## config.mk

```make
export PLATFORM = ihp-sg13g2
export DESIGN_NAME = dmem_bridge
export DESIGN_NICKNAME = d
export VERILOG_FILES = /design/src/rtl/dmem_bridge.sv
export SDC_FILE = /design/constraint.sdc
export NUM_CORES = 1
export LEC_CHECK = 0
export ABC_AREA = 1
export BUFFER_PORTS_ARGS = -buffer_cell sg13g2_buf_4
export CORE_UTILIZATION = 43
export CTS_CLUSTER_DIAMETER = 120
export DETAILED_ROUTE_END_ITERATION = 7
export HOLD_SLACK_MARGIN = 0.06
export PLACE_DENSITY = 0.71
export SLEW_MARGIN = 10
export SYNTH_ARGS = -nofsm -noshare
export SYNTH_HDL_FRONTEND = slang
export SYNTH_SLANG_ARGS = --single-unit
export TNS_END_PERCENT = 50
```

## constraint.sdc

```tcl
create_clock -name clk -period 2.2 [get_ports clk]
set_clock_uncertainty 0.05 [all_clocks]
set_input_delay 0.11 -clock clk [delete_from_list [all_inputs] [get_ports clk]]
set_output_delay 0.11 -clock clk [all_outputs]
set_load 0.01 [all_outputs]
```

## src/rtl/dmem_bridge.sv

```systemverilog
// dmem_bridge: mem-stage to req/addr_ok/data_ok data bus bridge with pipeline stall.
// Optional watchdog enabled by defining DMEM_WDOG_EN.
module dmem_bridge #(
   parameter int          TIMEOUT  = 64,
   parameter logic [31:0] ERR_DATA = 32'hDEADBEEF
) (
   input  logic        clk,
   input  logic        rst,
   input  logic        memen,
   input  logic [3:0]  sel,
   input  logic [1:0]  size,
   input  logic [31:0] addrM,
   input  logic [31:0] wdataM,
   input  logic        hold,
   output logic        stallM,
   output logic [31:0] rdataM,
   output logic        err,
   output logic        data_req,
   output logic        data_wr,
   output logic [1:0]  data_size,
   output logic [31:0] data_addr,
   output logic [3:0]  data_wstrb,
   output logic [31:0] data_wdata,
   input  logic        data_addr_ok,
   input  logic        data_data_ok,
   input  logic [31:0] data_rdata
);
   typedef enum logic [1:0] {IDLE, REQ, WAIT, DONE} state_t;
   state_t      state_q, state_d;
   logic [31:0] addr_q, addr_d, wdata_q, wdata_d, rdata_q, rdata_d;
   logic [3:0]  sel_q, sel_d;
   logic [1:0]  size_q, size_d;
   logic        err_q, err_d, expire;
   logic        busy;
   assign busy = (state_q == REQ) || (state_q == WAIT);
`ifdef DMEM_WDOG_EN
   localparam int CW = $clog2(TIMEOUT + 1);
   logic [CW-1:0] cnt_q, cnt_d;
   assign cnt_d  = busy ? cnt_q + 1'b1 : '0;
   assign expire = busy && (cnt_q == CW'(TIMEOUT - 1)) && !(state_q == WAIT && data_data_ok);
   always_ff @(posedge clk or negedge rst)
      if (!rst) cnt_q <= '0;
      else      cnt_q <= cnt_d;
`else
   assign expire = 1'b0;
`endif
   always_comb begin
      state_d    = state_q;
      addr_d     = addr_q;
      wdata_d    = wdata_q;
      sel_d      = sel_q;
      size_d     = size_q;
      rdata_d    = rdata_q;
      err_d      = 1'b0;
      data_req   = 1'b0;
      data_addr  = addr_q;
      data_wdata = wdata_q;
      data_wstrb = sel_q;
      data_size  = size_q;
      case (state_q)
         IDLE: begin
            data_req   = memen;
            data_addr  = addrM;
            data_wdata = wdataM;
            data_wstrb = sel;
            data_size  = size;
            if (memen) begin
               addr_d  = addrM;
               wdata_d = wdataM;
               sel_d   = sel;
               size_d  = size;
               state_d = data_addr_ok ? WAIT : REQ;
            end
         end
         REQ: begin
            data_req = !expire;
            if (data_addr_ok && !expire) state_d = WAIT;
         end
         WAIT: if (data_data_ok) begin
            rdata_d = (sel_q == 4'd0) ? data_rdata : rdata_q;
            state_d = DONE;
         end
         DONE: state_d = hold ? DONE : IDLE;
         default: state_d = IDLE;
      endcase
      // Watchdog expiry abandons the access and completes it with error data
      if (expire) begin
         state_d = DONE;
         rdata_d = ERR_DATA;
         err_d   = 1'b1;
      end
   end
   assign data_wr = data_req && (data_wstrb != 4'd0);
   assign stallM  = ((state_q == IDLE) && memen) || busy;
   assign rdataM  = rdata_q;
   assign err     = err_q;
   always_ff @(posedge clk or negedge rst)
      if (!rst) begin
         state_q <= IDLE;
         addr_q  <= '0;
         wdata_q <= '0;
         sel_q   <= '0;
         size_q  <= '0;
         rdata_q <= '0;
         err_q   <= 1'b0;
      end else begin
         state_q <= state_d;
         addr_q  <= addr_d;
         wdata_q <= wdata_d;
         sel_q   <= sel_d;
         size_q  <= size_d;
         rdata_q <= rdata_d;
         err_q   <= err_d;
      end
endmodule

```

* Word level (Yosys, flattened, before mapping)
Cells that the tools add are included.
** Storage, ports and cells
- Bits of input ports :: 108
- Output and inout bits :: 106
- Logic and storage cells :: 33
- Bits in registers :: 104
** Cells by class
- Equality and inequality tests :: 6
- Mux-type cells :: 11
- Reductions and logical operators :: 10
** Operators with widths (number)
- two-way mux 32 bit :: 2
- two-way mux 2 bit :: 6
- one-hot mux 2 bit (4 select lines) :: 1
- != test 2 bit, second input constant :: 3
- AND reduction 3 bit :: 2
- == test 2 bit, second input constant :: 2
- zero test 4 bit :: 1
- two-way mux 4 bit :: 1
- nonzero test 4 bit :: 1
- == test 2 x 1 -> 1 bit, second input constant :: 1
- logical AND 1 bit :: 2
- zero test 2 bit :: 1
- logical OR 1 bit :: 2
- one-hot mux 1 bit (2 select lines) :: 1
- AND reduction 2 bit :: 1

* Logic depth before layout (Yosys ltp)
- Depth after elaboration :: 4
- Depth in mapped cells :: 8
- Depth with buffers taken out :: 6

* Least setup slack after synthesis
Ideal clock, no wire load.
- Kind :: reg2reg
- Start point :: register state_q[0]
- End point :: register rdata_q[10], in the netlist rdataM[10]
- Buffers on the path :: 3
- Setup slack :: 1.238 ns
- Library setup time :: 0.118 ns
- Cell stages (with the launch flop) :: 8
- Period minus slack after synthesis :: 0.962 ns
- Data required time :: 2.032 ns
- Data arrival time :: 0.794 ns
- Cell sequence :: dfrbpq_1 -> buf_8 -> nor4_2 -> buf_4 -> nand2_2 -> buf_8 -> nand2_2 -> nand2_2
** Between the ends
- Cells in the longest elaborated chain, start to end :: 2
** Ends and longest elaborated chain
- start: declaration :: line 29 : state_t state_q, state_d;
- start signal: assignment :: line 107 : state_q <= state_d;
- == test 2 bit :: line 60 : case (state_q)
- AND reduction 3 bit (no line)
- end signal: assignment :: line 112 : rdata_q <= rdata_d;
- end: declaration :: line 30 : logic [31:0] addr_q, addr_d, wdata_q, wdata_d, rdata_q, rdata_d;
Every way passes these cells.
A chain may end at the register's enable or synchronous reset.

* Worst setup path in the final report
- Start point :: register state_q[1]
- End point :: output port data_wdata[18]
** Between the ends
- Cells in the longest elaborated chain, start to end :: 2
** Ends and longest elaborated chain
- zero test 2 bit :: line 60
- two-way mux 32 bit :: line 60
- end: declaration :: line 23 : output logic [31:0] data_wdata,
Every way passes these cells.

==> run metrics <==
status=finished, violations left; failing checks=max-fanout violations; CORE AREA=around 22000 µm²; synthesized area=~9800 µm²; crit-path cells=nor2_2, buf_1, buf_1, buf_1, buf_1, nor2_1, a21oi_1, buf_4; WHS Path Cells=4; layout cell share with drive strength beyond 1=0.2984; Slew @ Worst Pin=roughly 0.27 ns; Max IR drop VDD=6380 µV; Hold Crit Class=in -> reg; R2R cell count=7; number of global-route vias before repair=roughly 5700; internal cell power=about 6.7 mW; GP Congestion=approximately 0.6; FF-to-FF Start=sel_q[0]; Tot GR Track Use=0.09793; Sw Ratio=0.2853; most frequent CP cell=buf_1; total power=between 9 and 10 mW; setup repair after global routing missed its margin=false; Crit-path slowest cell=dfrbpq_1; Psw=between 2 and 3 mW; Synth Net Count=roughly 740; Die Span Y=approximately 190 µm; TAP cells=0; clock group share of total power=0.175; Final Cell Area=~15000 µm²; Post-CTS Repair Setup Buffers=0; first-pass GRT wire length=roughly 39000 µm; CTS clk-pin slew, worst paths=approximately 0.030 ns; DP Wirelength=roughly 18000 µm; final hold violation count=0; routed wire length per instance=approximately 25 µm; CP arrival=between 1.5 and 2 ns; Via density=around 5.3; CP Max Fanout=8; Power Density=a little over 600 nW/µm²; P&R area growth vs syn=55.08%; Max stage delay on crit path=0.25 ns; clk buf depth=2; Vias=approximately 5400; Max Cap Viol=0; IO Count=~210; fmax=568.9 MHz; syn avg cell area=~16 µm²; H-tree depth=4; Worst Setup Path Type=reg -> out; Worst R2R End=rdataM[27]; Slew Limit Fails=0; largest net degree at the start of global routing=17; CP Capture Type=primary output; row count=39; Placed Area=around 13000 µm²; Period minus WS final=about 1.8 ns; worst skew pair latency=just under 0.3 ns; PortBufs=around 210; initial cell density of the core=0.4417; First-pass DRT Iterations=6; CP required=between 2 and 2.5 ns; sequential power share=0.435; distinct cell type count after synthesis=21; synthesis-stage register bit count=about 100; Min Hold Slack=just over 0.1 ns; DRT antenna net count=0; Synth Instances=630; antenna violations before repair=0; sequential share of the synthesized area=0.5208; area leader, netlist=dfrbpq_1; Setup-failing EPs final=0; leakage=598.2 nW; nets=~1100; Comb pwr share=0.391; Synth area leaders=dfrbpq_1 52%, o21ai_1 6.9%, nand2_2 6.8%; CTS buffer count=17; # diodes=0; R2R Setup Slk=0.76 ns; final worst path period share=0.7990; Die Span X=185.8 µm; Detailed Route WL=~25000 µm; CTS tree=done; DR iter-0 viols=314; root buf cell=buf_8; Sink Count=roughly 100; max-fanout violation count=1; Max-slew headroom=0.8905; Residual DRC=0; setup_tns=0 ns; YS warnings=1; top-area cell type share of the netlist area=0.5208; GRT Residual Overflow=0; worst hold path startpoint=hold; end of the worst hold path=state_q[1]; area of the die=approximately 35000 µm²; startpoint types=flop; crit path from=state_q[1]
==> through the flow <==
step                        util  setup slack, ns  cells
after global placement    0.5718           0.7778    872
after detailed placement  0.5718           0.7305    872
after CTS                 0.6850           0.4065   1002
final                     0.6850           0.4421   1002
after global routing      0.6850           0.2621   1002
after floorplan                -            1.238    630
==> cells in the final DEF (no fill, tap or decap), drive strengths merged <==
cell / instances
nor2: 72
nor2b: 4
tielo: 1
buf: 304
inv: 88
a21oi: 67
nor3: 5
nand3: 34
nand2b: 1
o21ai: 74
and3: 1
dfrbpq: 104
nor4: 1
nand2: 141
dlygate4sd3: 105
==> layout make-up <==
type / instances / area (µm²)
fillers: 991 / 6976
repair buffers: 392 / 5352
flip-flops and latches: 104 / 5095
multi-input cells: 400 / 3484
clock buffers: 17 / 749.3
inverters: 80 / 440.9
clock inverters: 8 / 43.55
tie cells: 1 / 7.258
==> what timing repair did <==
action / 4_1_cts / 5_1_grt
gates resized for setup: 0 / 0
endpoints found under the setup margin: 0 / 0
endpoints found under the hold margin: 106 / 0
hold buffers: 105 / 0
==> worst max-delay path, delay by kind of cell, from the launching register on <==
kind	cells	cell delay (ns)
buf+inv	5	0.81
flops	1	0.25
simple gates	2	0.16
compound gates	1	0.09
==> sequential cells by signal, indices dropped and copies added, names as in the netlist <==
register	count
state_q	2
size_q	2
sel_q	4
wdata_q	32
addr_q	32
rdataM	32
==> worst max-delay path by stage <==
stage / end / slack, ns / depth (start not counted)
final: data_wdata[18] / 0.44 / 8
after global routing: data_addr[12] / 0.26 / 8
after CTS: data_addr[23] / 0.41 / 8
after detailed placement: data_addr[23] / 0.73 / 8
after global placement: data_addr[22] / 0.78 / 8
after floorplan: rdataM[10] / 1.24 / 7
==> Yosys cell counts <==
library cell and count:
inv_1 79, buf_4 8, buf_2 13, a21oi_1 67
dfrbpq_1 104, nand2_1 80, nor2b_1 4, nor2_2 1
o21ai_1 74, tielo 1, nor3_1 5, buf_8 19
and3_1 1, nand2b_1 1, buf_16 1, nand2_2 61
nor4_2 1, buf_1 4, nand3_1 34, inv_4 1
nor2_1 71
==> power groups by stage <==
| stage | Sequential (mW) | Clock (mW) | Combinational, mW |
|---|---|---|---|
| global route | 4.15 | 1.73 | 4.00 |
| floorplan | 4.03 | 0 | 1.83 |
| CTS | 4.08 | 1.66 | 3.64 |
| global placement | 4.08 | 0 | 3.44 |
| finish | 4.08 | 1.64 | 3.66 |
| detailed placement | 4.09 | 0 | 3.51 |
==> routing by layer <==
metal   routed length (µm)  GRT usage  vias to the layer above
Metal2               13090     0.2376                     2487
Metal1                   -          -                     2805
Metal3               11610     0.1601                       63
Metal4                 333   0.001693                        2
Metal5                   6          0                        -
==> kinds of logic after synthesis <==
kind of cell	after synthesis	share of synthesized area
and+or+nand+nor	259	0.2253
buffers and inverters	125	0.1224
AOI/OAI and AO/OA	141	0.1307
DFF	104	0.5208
other	1	0.0007418
(Power assumes the default switching activity.)
